===== src/rtl/cmd_decider.sv =====
// Command decider: sequences capture -> per-channel DTW -> argmin -> reject test.
// Optional macro CONFIDENCE_MARGIN_EN: accept only if min + MARGIN < noise score.
module cmd_decider #(
    parameter int unsigned  N_CH        = 9,
    parameter int unsigned  SCORE_W     = 26,
    parameter int unsigned  TIMEOUT_CYC = 2**20,
    parameter int unsigned  MARGIN      = 0,
    localparam int unsigned CH_W        = $clog2(N_CH)
) (
    input  logic                    clock,
    input  logic                    reset,
    input  logic                    talk,
    output logic                    feat_start,
    input  logic                    feat_done,
    input  logic                    train_en,
    input  logic [CH_W-1:0]         train_sel,
    output logic [N_CH-1:0]         dtw_start,
    output logic [N_CH-1:0]         dtw_train,
    input  logic [N_CH-1:0]         dtw_done,
    input  logic [N_CH*SCORE_W-1:0] dtw_score,
    output logic [CH_W-1:0]         cmd,
    output logic                    cmd_valid,
    output logic                    timeout,
    output logic                    busy
);

    localparam int unsigned CNT_W = $clog2(TIMEOUT_CYC);
    localparam logic [CNT_W-1:0] CNT_LAST = CNT_W'(TIMEOUT_CYC - 1);
    localparam logic [CNT_W-1:0] CNT_PRE  = CNT_W'(TIMEOUT_CYC - 2);
    localparam logic [CH_W-1:0]  CH_FIRST = CH_W'(1);
    localparam logic [CH_W-1:0]  CH_LAST  = CH_W'(N_CH - 1);

`ifdef CONFIDENCE_MARGIN_EN
    localparam logic [SCORE_W:0] MARGIN_EFF = (SCORE_W+1)'(MARGIN);
`else
    localparam logic [SCORE_W:0] MARGIN_EFF = (SCORE_W+1)'(MARGIN) & '0;
`endif

    typedef enum logic [2:0] {
        S_IDLE,
        S_RECORD,
        S_RUN,
        S_SCAN,
        S_DONE
    } state_e;

    state_e              state_q, state_d;
    logic                feat_start_q, feat_start_d;
    logic [N_CH-1:0]     dtw_start_q, dtw_start_d;
    logic [N_CH-1:0]     dtw_train_q, dtw_train_d;
    logic [CH_W-1:0]     cmd_q, cmd_d;
    logic                cmd_valid_q, cmd_valid_d;
    logic                timeout_q, timeout_d;
    logic                busy_q, busy_d;
    logic [N_CH-1:0]     done_seen_q, done_seen_d;
    logic [CNT_W-1:0]    cnt_q, cnt_d;
    logic                train_q, train_d;
    logic [CH_W-1:0]     sel_q, sel_d;
    logic [CH_W-1:0]     scan_ch_q, scan_ch_d;
    logic [SCORE_W-1:0]  min_q, min_d;
    logic [CH_W-1:0]     idx_q, idx_d;

    logic [SCORE_W-1:0]  score_a [N_CH];
    logic                sel_ok_c;
    logic                run_exit_c;
    logic                accept_c;

    // Unpack the flat score bus into one entry per channel
    for (genvar gi = 0; gi < N_CH; gi++) begin : g_score
        assign score_a[gi] = dtw_score[gi*SCORE_W +: SCORE_W];
    end

    assign sel_ok_c   = (32'(train_sel) < N_CH);
    assign run_exit_c = train_q ? done_seen_q[sel_q] : (&done_seen_q);
    assign accept_c   = (({1'b0, min_q} + MARGIN_EFF) < {1'b0, score_a[0]});

    // State and registered outputs
    always_ff @(posedge clock) begin
        if (reset) begin
            state_q      <= S_IDLE;
            feat_start_q <= 1'b0;
            dtw_start_q  <= '0;
            dtw_train_q  <= '0;
            cmd_q        <= '0;
            cmd_valid_q  <= 1'b0;
            timeout_q    <= 1'b0;
            busy_q       <= 1'b0;
            done_seen_q  <= '0;
            cnt_q        <= '0;
            train_q      <= 1'b0;
            sel_q        <= '0;
            scan_ch_q    <= '0;
            min_q        <= '0;
            idx_q        <= '0;
        end else begin
            state_q      <= state_d;
            feat_start_q <= feat_start_d;
            dtw_start_q  <= dtw_start_d;
            dtw_train_q  <= dtw_train_d;
            cmd_q        <= cmd_d;
            cmd_valid_q  <= cmd_valid_d;
            timeout_q    <= timeout_d;
            busy_q       <= busy_d;
            done_seen_q  <= done_seen_d;
            cnt_q        <= cnt_d;
            train_q      <= train_d;
            sel_q        <= sel_d;
            scan_ch_q    <= scan_ch_d;
            min_q        <= min_d;
            idx_q        <= idx_d;
        end
    end

    // Next-state and output decode
    always_comb begin
        state_d      = state_q;
        feat_start_d = 1'b0;
        dtw_start_d  = '0;
        dtw_train_d  = dtw_train_q;
        cmd_d        = '0;
        cmd_valid_d  = 1'b0;
        timeout_d    = 1'b0;
        done_seen_d  = done_seen_q;
        cnt_d        = cnt_q;
        train_d      = train_q;
        sel_d        = sel_q;
        scan_ch_d    = scan_ch_q;
        min_d        = min_q;
        idx_d        = idx_q;

        case (state_q)
            S_IDLE: begin
                if (talk) begin
                    state_d      = S_RECORD;
                    feat_start_d = 1'b1;
                end
            end
            S_RECORD: begin
                if (feat_done) begin
                    done_seen_d = '0;
                    cnt_d       = '0;
                    train_d     = train_en;
                    sel_d       = train_sel;
                    if (!train_en) begin
                        state_d     = S_RUN;
                        dtw_start_d = '1;
                    end else if (sel_ok_c) begin
                        state_d     = S_RUN;
                        dtw_start_d = N_CH'(1) << train_sel;
                        dtw_train_d = dtw_train_q | (N_CH'(1) << train_sel);
                    end else begin
                        state_d = S_IDLE;
                    end
                end
            end
            S_RUN: begin
                done_seen_d = done_seen_q | dtw_done;
                cnt_d       = cnt_q + CNT_W'(1);
                // Timeout pulse is pre-decoded so it lines up with the final RUN cycle
                if (cnt_q == CNT_LAST) begin
                    state_d     = S_IDLE;
                    dtw_train_d = '0;
                end else if (run_exit_c) begin
                    state_d     = train_q ? S_IDLE : S_SCAN;
                    scan_ch_d   = CH_FIRST;
                    dtw_train_d = '0;
                end else if (cnt_q == CNT_PRE) begin
                    timeout_d = 1'b1;
                end
            end
            S_SCAN: begin
                // First channel seeds the minimum; strict < keeps the lower index on ties
                if ((scan_ch_q == CH_FIRST) || (score_a[scan_ch_q] < min_q)) begin
                    min_d = score_a[scan_ch_q];
                    idx_d = scan_ch_q;
                end
                if (scan_ch_q == CH_LAST) begin
                    state_d = S_DONE;
                end else begin
                    scan_ch_d = scan_ch_q + CH_W'(1);
                end
            end
            S_DONE: begin
                cmd_d       = accept_c ? idx_q : '0;
                cmd_valid_d = 1'b1;
                state_d     = S_IDLE;
            end
            default: begin
                state_d     = S_IDLE;
                dtw_train_d = '0;
            end
        endcase

        busy_d = (state_d != S_IDLE);
    end

    assign feat_start = feat_start_q;
    assign dtw_start  = dtw_start_q;
    assign dtw_train  = dtw_train_q;
    assign cmd        = cmd_q;
    assign cmd_valid  = cmd_valid_q;
    assign timeout    = timeout_q;
    assign busy       = busy_q;

endmodule


===== config.mk =====
export PLATFORM = asap7
export DESIGN_NAME = cmd_decider
export DESIGN_NICKNAME = d
export VERILOG_FILES = /design/src/rtl/cmd_decider.sv
export SDC_FILE = /design/constraint.sdc
export NUM_CORES = 1
export LEC_CHECK = 0
export ABC_AREA = 0
export ABC_CLOCK_PERIOD_IN_PS = 410
export CAP_MARGIN = 20
export CORE_ASPECT_RATIO = 0.7
export CORE_MARGIN = 1.2
export CORE_UTILIZATION = 25
export CORNER = BC
export DETAILED_ROUTE_END_ITERATION = 16
export DONT_BUFFER_PORTS = 1
export SYNTH_ARGS = -nofsm -noshare
export SYNTH_HDL_FRONTEND = slang
export SYNTH_SLANG_ARGS = --single-unit

===== constraint.sdc =====
# times in ps, capacitances in fF
create_clock -name clock -period 410 [get_ports clock]
set_input_delay 41 -clock clock [delete_from_list [all_inputs] [get_ports clock]]
set_output_delay 41 -clock clock [all_outputs]
set_load 2 [all_outputs]

# --- Word level (Yosys, flattened, before mapping) ---
# Cells that the tools add are included.
totals:
  out_inout_bits: 26
  mem_bits_ro: 0
  mem_count: 0
  latchBits: 0
  wordCells: 98
  in_bits: 252
  ram_bits: 0
  register_bits: 97
op_classes:
  n_mux: 34
  div: 0
  n_lt_le_gt_ge: 5
  shift: 1
  reduce_logical: 16
  n_eq_ne: 15
  n_mul: 0
  addsub: 2
  bitwise: 10
ops:
  columns: ["cell", "count"]
  rows:
  - ["binary-select mux 26 bit (select 4 bit)", 1]
  - ["two-way mux 9 bit", 8]
  - ["less-than comparator 26 bit", 2]
  - ["two-way mux 26 bit", 2]
  - ["equality test 20 bit (second input constant)", 2]
  - ["case mux 20 bit (2 select lines)", 1]
  - ["case mux 9 bit (3 select lines)", 1]
  - ["adder 20 x 1 -> 20 bit (second input constant)", 1]
  - ["two-way mux 20 bit", 1]
  - ["bitwise OR 9 bit", 2]
  - ["case mux 9 bit (2 select lines)", 1]
  - ["two-way mux 3 bit", 5]
  - ["two-way mux 4 bit", 3]
  - ["!= test 2 bit (second input constant)", 6]
  - ["case mux 3 bit (4 select lines)", 1]
  - ["AND reduction 9 bit", 1]
  - ["OR reduction 3 bit", 3]
  - ["<< shifter 1 x 4 -> 9 bit (first input constant)", 1]
  - ["case mux 4 bit (2 select lines)", 1]
  - ["NOT 1 bit", 7]
  - ["equality test 3 x 2 -> 1 bit (second input constant)", 2]
  - ["two-way mux 2 bit", 3]
  - ["AND reduction 2 bit", 3]
  - [">= comparator 5 bit (second input constant)", 1]
  - ["19 further kinds", 24]

# --- Depth between registers and ports, before layout ---
# Gate-level depths: netlist (run 1).
depth:
  word_depth: 7
  depth_mapped: 15
  mapped_depth_nobuf: 11

# --- Worst setup path after synthesis (run 1) ---
# OpenSTA, ideal clock, no wires.
synth_path:
  kind: "reg-to-reg"
  from: "register scan_ch_q[3]"
  to: "register min_q[2]"
  stages_incl_launch_ff: 15
  arrival_time_ps: 314.0
  synth_period_minus_slack_ps: 329.2
  setup_slack_ps: 80.8
  n_path_buf: 4
  required_time_ps: 394.8
  cell_sequence: "DFFHQNx1 > BUFx4f > INVx3 > AND4x1 > BUFx3 > BUFx3 > AO32x1 > XNOR2x2 > AND2x2 > OA211x2 > OAI21x1 > AND4x2 > BUFx6f > AO211x2 > OA211x2"
synth_between:
  elab_chain_cells: 7
  elab_cells_between_ends: 8
synth_rtl:
  columns: ["item", "line", "text"]
  rows:
  - ["start: declaration", "59", "logic [CH_W-1:0] scan_ch_q, scan_ch_d;"]
  - ["start signal: assignment", "108", "scan_ch_q <= scan_ch_d;"]
  - ["NOT 4 -> 5 bit (implied by the code)", "173, 174", null]
  - ["binary-select mux 26 bit (select 4 bit)", "173, 174", null]
  - ["two-way mux 26 bit (implied by the code) (2 in a row)", "173, 174", null]
  - ["less-than comparator 26 bit", "173", "if ((scan_ch_q == CH_FIRST) || (score_a[scan_ch_q] < min_q)) begin"]
  - ["logical OR 1 bit", "173", null]
  - ["AND reduction 2 bit (no line)", null, null]
  - ["end signal: assignment", "109", "min_q <= min_d;"]
  - ["end: declaration", "60", "logic [SCORE_W-1:0] min_q, min_d;"]
# Parallel ways exist; a longest one is shown, timed or not. The select of a mux whose other input is x is not followed.
# A chain may end at the register's enable or synchronous reset.

# --- Final worst setup path (run 1) ---
layout_path:
  from: "register scan_ch_q[0]"
  to: "register idx_q[2]"
layout_between:
  elab_chain_cells: 7
  elab_cells_between_ends: 8
layout_rtl:
  columns: ["item", "line", "text"]
  rows:
  - ["NOT 4 -> 5 bit (implied by the code)", "173", null]
  - ["binary-select mux 26 bit (select 4 bit)", "173", null]
  - ["two-way mux 26 bit (implied by the code) (2 in a row)", "173", null]
  - ["less-than comparator 26 bit", "173", null]
  - ["logical OR 1 bit (*)", "173", null]
  - ["AND reduction 2 bit (no line) (*)", null, null]
  - ["end signal: assignment", "110", "idx_q <= idx_d;"]
  - ["end: declaration", "61", "logic [CH_W-1:0] idx_q, idx_d;"]
# Mark *: on every way between the ends. The rest lies on a longest branch, timed or not. The select of a mux whose other input is x is not followed.

==> results of run 1 <==
how the worst max path moves through the flow:
stage,start,endpoint,slack [ps],cells past startpoint
2_1_floorplan,scan_ch_q[3],min_q[2],81,14
3_3_place_gp,scan_ch_q[0],min_q[1],28,13
5_1_grt,scan_ch_q[0],min_q[3],15,13
4_1_cts,scan_ch_q[0],min_q[6],31,13
3_5_place_dp,scan_ch_q[0],min_q[6],28,13
6_report,scan_ch_q[0],idx_q[2],10,13
timing repair:
action | 4_1_cts | 5_1_grt
endpoints found under the setup margin | 0 | 0
endpoints found under the hold margin | 23 | 0
hold buffers | 15 | 0
resized for setup | 0 | 0
cell usage after synthesis (3+ instances only):
library cell    n
BUFx2          39
NAND2x1        93
BUFx6f         10
XNOR2x2        18
AO32x1         10
OR2x2          30
AOI221x1        3
OR3x1          41
BUFx3          17
AO21x1         83
AO22x1          7
AO211x2        29
AOI21x1        26
AO222x2         3
OAI22x1         4
BUFx4f          4
DFFHQNx1       97
OAI21x1        23
MAJx2          11
AOI211x1        7
INVx1         150
OR4x1          13
AO221x1         9
OA22x2         20
NOR2x1         26
AOI22x1         4
AND3x1         27
AND2x2         68
OA211x2        96
OA33x2          8
OA21x2         27
AND4x1         12
cells by family after synthesis:
kind of cell               after synthesis  synth area share
and+or+nand+nor                        320             0.238
DFF                                     97             0.233
AOI/OAI and AO/OA                      368             0.383
adders and majority gates               11            0.0119
buffers and inverters                  225             0.110
xor gates and xnor gates                18            0.0238
placed cells by master, fill, tap and decap left out, types with 3 or more instances in the layout:
| cell | n |
|---|---|
| AND2x2 | 68 |
| AND3x1 | 27 |
| AND4x1 | 12 |
| AO211x2 | 29 |
| AO21x1 | 83 |
| AO221x1 | 9 |
| AO222x2 | 3 |
| AO22x1 | 7 |
| AO32x1 | 10 |
| AOI211x1 | 7 |
| AOI21x1 | 26 |
| AOI221x1 | 3 |
| AOI22x1 | 4 |
| BUFx2 | 15 |
| BUFx3 | 18 |
| BUFx6f | 8 |
| BUFx8 | 9 |
| DFFHQNx1 | 95 |
| INVx1 | 150 |
| MAJx2 | 11 |
| NAND2x1 | 93 |
| NOR2x1 | 26 |
| OA211x2 | 96 |
| OA21x2 | 27 |
| OA22x2 | 20 |
| OA33x2 | 8 |
| OAI21x1 | 23 |
| OAI22x1 | 4 |
| OR2x2 | 30 |
| OR3x1 | 41 |
| OR4x1 | 13 |
| XNOR2x2 | 18 |
layout make-up:
type | instances | share of cell area
well taps | 168 | 0.0386
clock inverters | 7 | 0.0136
multi-input cells | 717 | 0.628
flip-flops and latches | 97 | 0.223
repair buffers | 41 | 0.0302
inverters | 154 | 0.0539
clock buffers | 9 | 0.0124
per-stage QoR:
stage / setup WS [ps] / cells / hold slack (ps)
after floorplan: 80.8 / 1039 / 35.3
after global routing: 15.1 / 1193 / 1.10
final: 9.91 / 1193 / 3.70
after global placement: 27.8 / 1162 / 36.5
after CTS: 30.5 / 1193 / 1.07
after detailed placement: 28.0 / 1162 / 36.9
power by group through the flow:
stage / logic, W / registers [W] / clock network (W)
3_3_place_gp: 0.000128 / 0.000380 / 0
3_5_place_dp: 0.000128 / 0.000380 / 0
5_1_grt: 0.000140 / 0.000366 / 0.000301
2_1_floorplan: 0.000123 / 0.000378 / 0
6_report: 0.000135 / 0.000366 / 0.000285
4_1_cts: 0.000134 / 0.000367 / 0.000291
per-layer routing:
metal	global-route usage	share of wire
M4	0.0429	0.14
M7	0	0
M2	0.180	0.40
M3	0.121	0.38
M5	0.0395	0.087
M6	0.000935	0.0020
registers in the layout, indices dropped and copies added, names as in the netlist:
| signal | count |
|---|---|
| busy | 1 |
| cmd | 4 |
| cmd_valid | 1 |
| cnt_q | 20 |
| done_seen_q | 9 |
| dtw_start | 9 |
| dtw_train | 9 |
| feat_start | 1 |
| idx_q | 4 |
| min_q | 26 |
| scan_ch_q | 4 |
| sel_q | 4 |
| state_q | 3 |
| timeout | 1 |
| train_q | 1 |
critical path, stage by stage (launching register included):
cell and delay [ps]:
DFFHQNx2 58, BUFx6f 28, AND2x2 32, AO21x1 16, OA22x2 18, AO32x1 30, OA22x2 23, AO22x1 20
MAJx2 21, OAI21x1 10, AND4x2 32, BUFx3 28, AO211x2 28, OA211x2 19
==> results.toml, run 1 <==
[status]
status = "finished, final reports clean"

[sta]
min_period_ps = 400
finClkSkew_ps = 4.54
slew_headroom = 0.600
rsz0062_at_grt = "no"
hold_violations = 0
setup_viol = 0
drv_slew = 0
fin_tns_setup_ps = 0
fin_crit_sh = 0.976
timing.fmax_mhz = 2500
tightest_slew_ps = 128

[yosys]
netlist_instances = 1039
synth_area_um2 = 121
synth_top_area_share = 0.233
ys_seq_elements = 97
ys_warn_count = 1
synth_top_area_cell = "DFFHQNx1"
async_reset_ff_frac = 0
yosysSeqAreaShare = 0.233
syn_area_per_cell_um2 = 0.117
synthFlopType = "DFFHQNx1"
synthesis.nets = 1291
yosys.cell_types.count = 48
ys_top_cells_by_area = "DFFHQNx1 23%, OA211x2 9.2%, NAND2x1 6.7%, AO21x1 6.0%, AO211x2 5.6%"

[power]
power_per_cell_area_nw_per_um2 = 6200
switching_share = 0.297
p_leak_nw = 83.8
comb_power_share = 0.172
switchingPower_w = 0.000234
power_w = 0.000787
clock_power_share = 0.363
pwr-share-seq = 0.466
internal_power_w = 0.000553
ir_drop_mv = 2.40

[drt]
wl_m3_um = 1500
drc = 0
first_iter_violations = 348
dr_wl_m4_um = 546
first_pass_iters = 4
drt-total-wl_um = 3980
viasPerCell = 8.36
via_count = 9975
wl_per_cell_um = 3.34
detail-route-antenna-nets = 0
m2_length_um = 1580

[floorplan]
initial_core_util = 0.256
dieArea_um2 = 598
ioPinCount = 278
chipHeight_um = 20.8
die_w_um = 28.7
core_area_um2 = 475
std_cell_rows = 67

[finish]
multiInputGateArea_um2 = 79.7
fin_area_um2 = 127
fin_util = 0.267
seq_area_um2 = 28.3
num-nets-final = 1272
diodes = 0
drive_above_1_share = 0.376
syn_to_final_growth_pct = 4.57
fillCellCount = 2105

[critical_path]
regToRegSetupSlack_ps = 10
cp.required_ps = 447
critPathArrivalTime_ps = 437
rr_worst_depth = 13
path_max_fanout = 65
worstReg2RegStart = "scan_ch_q[0]"
start_kind = "register"
end_kind = "register"
criticalPathCategory = "register to register"
r2r_end = "idx_q[2]"

[min_path]
hold_end = "cnt_q[9]"
worstHoldStart = "reset"
holdPathStages = 2
hold_path.class = "primary input to register"

[clock_network]
root_buffer = "BUFx8"
clock_latency_ps = 47
cts.htree.levels = 3
clk_path_buf_depth = 2
numCtsBuffers = 9
clk_pin_slew_ps = 19
post-cts-setup-buffers = 0
cts_tree = "built"
cts_sinks = 97

[global_routing]
grt_use_total = 0.0772
grt_max_degree = 66
grt_pass1_wl_um = 5570
grt_overflow = 0
first_global_vias = 8969

[place]
gp_congestion = 0.610
io_buffers = 0
dp_hpwl_um = 3180
place_area_um2 = 122

[run]
max-cap-violations = 0
Power figures use the tool's default switching activity.
==> run 2: changes to the inputs <==
--- a/config.mk
+++ b/config.mk
@@ -14,6 +14,7 @@
 export CORNER = BC
 export DETAILED_ROUTE_END_ITERATION = 16
 export DONT_BUFFER_PORTS = 1
+export REMOVE_ABC_BUFFERS = 1
 export SYNTH_ARGS = -nofsm -noshare
 export SYNTH_HDL_FRONTEND = slang
 export SYNTH_SLANG_ARGS = --single-unit
==> results.toml, run 2 (same netlist as run 1, synthesis figures left out) <==
[critical_path]
start_kind = "register"
slowest_stage = "DFFHQNx2"
crit_path_cell_trace = "BUFx6f -> AND2x2 -> AO21x1 -> OA22x2 -> AO32x1 -> XNOR2x2 -> AND4x1 -> AND4x1 -> NAND3x1 -> AO31x2 -> AOI21x1 -> BUFx3 -> OA211x2"
worstReg2RegStart = "scan_ch_q[0]"
critPathArrivalTime_ps = 438
criticalPathCategory = "register to register"
regToRegSetupSlack_ps = 9
r2r_end = "idx_q[0]"
max_stage_delay_ps = 56
rr_worst_depth = 13
cp.required_ps = 447
end_kind = "register"
cpMostUsedCell = "AND4x1"
path_max_fanout = 51

[floorplan]
ioPinCount = 278
die_w_um = 28.7
initial_core_util = 0.256
std_cell_rows = 67
core_area_um2 = 475
chipHeight_um = 20.8
dieArea_um2 = 598

[power]
power_per_cell_area_nw_per_um2 = 6190
ir_drop_mv = 2.24
internal_power_w = 0.000554
switching_share = 0.294
switchingPower_w = 0.000231
power_w = 0.000785
pwr-share-seq = 0.467
clock_power_share = 0.364
p_leak_nw = 84.6
comb_power_share = 0.169

[clock_network]
post_cts_resized = 0
clk_path_buf_depth = 2
cts.htree.levels = 3
root_buffer = "BUFx8"
numCtsBuffers = 9
ctsHoldBuffers = 14
clk_pin_slew_ps = 17
cts_tree = "built"
clock_latency_ps = 45
post-cts-setup-buffers = 0
cts_sinks = 97

[finish]
drive_above_1_share = 0.377
multiInputGateArea_um2 = 79.7
diodes = 0
num-nets-final = 1274
top_register = "min_q"
syn_to_final_growth_pct = 4.51
final_cell_mix = "150 x INVx1, 96 x OA211x2, 95 x DFFHQNx1"
seq_area_um2 = 28.3
mostFrequentLayoutCell = "INVx1"
reg_top3 = "min_q x26, cnt_q x20"
stdcell_count = 1195
largest_reg_flops = 26
fillCellCount = 2148

[global_routing]
grt_use_total = 0.0696
grt_overflow = 0
first_global_vias = 8936
grt_max_degree = 86
grt_pass1_wl_um = 5190

[drt]
first_pass_iters = 4
viasPerCell = 8.19
first_iter_violations = 240
dr.max_layer_used = "M5"
drc = 0
detail-route-antenna-nets = 0
m2_length_um = 1460
drt-total-wl_um = 3620
via_count = 9793
wl_per_cell_um = 3.03
dr_wl_m4_um = 372
wl_m3_um = 1500

[run]
max-cap-violations = 0

[sta]
fin_tns_setup_ps = 0
drv_slew = 0
min_period_ps = 401
slew_headroom = 0.595
timing.fmax_mhz = 2490
setup_viol = 0
hold_violations = 0
fin_crit_sh = 0.978
tightest_slew_ps = 130
finClkSkew_ps = 4.31
rsz0062_at_grt = "no"

[place]
gp_congestion = 0.570
io_buffers = 0
dp_hpwl_um = 2880
dp.cells = 1163

[min_path]
hold_end = "dtw_start[4]"
worstHoldStart = "train_sel[1]"
hold_path.class = "primary input to register"
holdPathStages = 2

[status]
status = "finished, final reports clean"
-- run 2: changes by cell type in the layout (fill, tap and decap cells not counted), moves of 2 or more --
cell / change
BUFx3: +3
BUFx6f: -3
CKINVDCx10: +2
CKINVDCx8: -2
INVx8: +2
-- run 2: metal layers --
layer  track usage  vias to the layer above
M3           0.121                      680
M2           0.164                     5246
M1               -                     3636
M7               0                        -
M4          0.0282                      231
M5          0.0296                        0
M6               0                        0
-- run 2: critical path: cells and delay by family (launching register included) --
family / cells / cell delay [ps]
AND/OR/NAND/NOR: 4 / 104
AO/OA/AOI/OAI: 6 / 130
flip-flops: 1 / 56
buffers and inverters: 2 / 53
XOR/XNOR: 1 / 25
-- run 2: how the worst max path moves through the flow --
stage / startpoint / endpoint / slack, ps
5_1_grt: scan_ch_q[0] / min_q[19] / 3
6_report: scan_ch_q[0] / idx_q[0] / 9
3_3_place_gp: scan_ch_q[0] / min_q[20] / 25
2_1_floorplan: scan_ch_q[1] / idx_q[0] / -269
3_5_place_dp: scan_ch_q[0] / min_q[19] / 22
4_1_cts: scan_ch_q[0] / min_q[24] / 25
-- run 2: per-stage QoR --
step           hold slack, ps   util  worst slack, ps  cell area, um2
2_1_floorplan            35.3      -             -269             115
3_3_place_gp             38.2  0.258             24.7             123
3_5_place_dp             38.5  0.258             21.9             123
4_1_cts                 0.101  0.267             24.8             127
5_1_grt                 0.562  0.267             3.27             127
6_report                 2.45  0.267             9.06             127
-- run 2: power groups by stage --
stage | logic, W | registers [W] | clock network [W]
global route | 0.000139 | 0.000366 | 0.000300
floorplan | 0.000115 | 0.000380 | 0
global placement | 0.000127 | 0.000380 | 0
detailed placement | 0.000127 | 0.000380 | 0
CTS | 0.000133 | 0.000367 | 0.000291
finish | 0.000133 | 0.000366 | 0.000285
-- run 2: area by class of cell --
| class | count | area share |
|---|---|---|
| multi-input cells | 717 | 0.628 |
| repair buffers | 43 | 0.0329 |
| flip-flops and latches | 97 | 0.223 |
| well taps | 168 | 0.0386 |
| clock inverters | 7 | 0.0104 |
| inverters | 154 | 0.0539 |
| clock buffers | 9 | 0.0124 |
==> run 3: changes to the inputs <==
--- a/config.mk
+++ b/config.mk
@@ -14,6 +14,7 @@
 export CORNER = BC
 export DETAILED_ROUTE_END_ITERATION = 16
 export DONT_BUFFER_PORTS = 1
+export GPL_TIMING_DRIVEN = 0
 export REMOVE_ABC_BUFFERS = 1
 export SYNTH_ARGS = -nofsm -noshare
 export SYNTH_HDL_FRONTEND = slang
==> results.toml, run 3 (same netlist as run 1, synthesis figures left out) <==
[finish]
diodes = 0
syn_to_final_growth_pct = 9.25
fillCellCount = 2168
largest_reg_flops = 26
mostFrequentLayoutCell = "INVx1"
num-nets-final = 1297
reg_top3 = "min_q x26, cnt_q x20"
final_cell_mix = "150 x INVx1, 96 x OA211x2, 93 x NAND2x1, 93 x DFFHQNx1, 83 x AO21x1"
stdcell_count = 1218
top_register = "min_q"
drive_above_1_share = 0.397

[sta]
min_period_ps = 406
setup_ws_ps = 3.98
finClkSkew_ps = 3.97
hold_violations = 0
timing.fmax_mhz = 2460
holdWs_ps = 2.61
tightest_slew_ps = 139
rsz0062_at_grt = "no"
fin_crit_sh = 0.990
drv_slew = 0
slew_headroom = 0.567
setup_viol = 0

[power]
p_leak_nw = 94.6
power_per_cell_area_nw_per_um2 = 6140
power_w = 0.000814
ir_drop_mv = 2.97

[place]
gp_congestion = 0.551
dp_hpwl_um = 2740
dp.cells = 1145
pre_cts_ws_ps = -192
io_buffers = 0

[critical_path]
worstReg2RegStart = "scan_ch_q[1]"
crit_start = "scan_ch_q[1]"
end_kind = "register"
cpMostUsedCell = "BUFx6f"
slowest_stage = "DFFHQNx3"
crit_buf_inv = 5
critPathArrivalTime_ps = 442
start_kind = "register"
max_stage_delay_ps = 57
path_max_fanout = 33
criticalPathCategory = "register to register"
cp.required_ps = 446
crit_family = "compound AO/OA/AOI/OAI gates"
crit_path_cell_trace = "BUFx6f -> BUFx16f -> NAND2x2 -> BUFx6f -> BUFx6f -> OA22x2 -> AO32x1 -> XNOR2x2 -> AND2x2 -> OA211x2 -> OAI21x1 -> AND4x2 -> BUFx6f -> AO211x2 -> OA211x2"

[global_routing]
grt_pass1_wl_um = 5390
grt_use_total = 0.0740
grt_overflow = 0
grt_max_degree = 45
first_global_vias = 9032

[clock_network]
clk_pin_slew_ps = 16
clock_latency_ps = 45
root_buffer = "BUFx8"
clk_path_buf_depth = 2
cts_sinks = 97
numCtsBuffers = 9
cts.htree.levels = 3
cts_tree = "built"

[floorplan]
chipHeight_um = 20.8
std_cell_rows = 67
dieArea_um2 = 598
initial_core_util = 0.256
ioPinCount = 278
die_w_um = 28.7
core_area_um2 = 475

[drt]
first_pass_iters = 4
wl_m3_um = 1580
detail-route-antenna-nets = 0
via_count = 10300
drc = 0
m2_length_um = 1590
wl_per_cell_um = 3.28
drt-total-wl_um = 3990
first_iter_violations = 272
dr_wl_m4_um = 501
viasPerCell = 8.43

[min_path]
worstHoldStart = "train_sel[2]"
hold_path.class = "primary input to register"

[status]
status = "finished, final reports clean"

[run]
max-cap-violations = 0
run 3: per-stage QoR:
stage | util | TNS [ps] | cell area, um2
2_1_floorplan | - | -8253 | 115
3_3_place_gp | 0.252 | -15304 | 120
3_5_place_dp | 0.257 | -5391 | 122
4_1_cts | 0.271 | 0 | 129
5_1_grt | 0.279 | 0 | 133
6_report | 0.279 | 0 | 133
run 3: cell type report:
cell class	instances	area, um2	area share
Timing Repair inverter	3	0.583	0.00440
Timing Repair Buffer	59	7.84	0.0592
Clock buffer	12	2.32	0.0175
Tap cell	168	4.90	0.0370
Multi-Input combinational cell	721	80.6	0.608
Inverter	154	7.26	0.0548
Clock inverter	4	0.671	0.00506
Sequential cell	97	28.4	0.214
run 3: worst paths after layout:
kind                  end  slack [ps]  depth (start not counted)
max reg2reg      min_q[2]           4                         15
min          dtw_start[3]           3                          2
max              min_q[2]           4                         15
min reg2reg  dtw_train[4]          37                          1
run 3: timing repair:
action	CTS	global route
endpoints found under the setup margin	30	30
pin swaps	6	14
hold buffers	10	2
cloned	6	6
setup buffers	11	22
gates resized for setup	25	22
hold endpoints to repair	23	2
run 3: power by group:
part	leakage [nW]	total [W]	internal, W	switching [W]
Clock	2.49	0.000309	0.000161	0.000149
Sequential	16.3	0.000367	0.000362	0.00000462
Combinational	75.7	0.000138	0.0000754	0.0000624
run 3: metal layers:
metal / up-vias / global-route usage / share of wire
M5: 2 / 0.0312 / 0.080
M4: 231 / 0.0309 / 0.13
M1: 3692 / - / -
M7: - / 0 / 0
M3: 823 / 0.126 / 0.40
M2: 5514 / 0.177 / 0.40
M6: 0 / 0 / 0
run 3: worst register-to-register path, stage delays in order, from the launching register on:
cell	delay [ps]
DFFHQNx3	57
BUFx6f	20
BUFx16f	18
NAND2x2	34
BUFx6f	17
BUFx6f	22
OA22x2	17
AO32x1	24
XNOR2x2	27
AND2x2	15
OA211x2	28
OAI21x1	13
AND4x2	34
BUFx6f	21
AO211x2	35
OA211x2	19
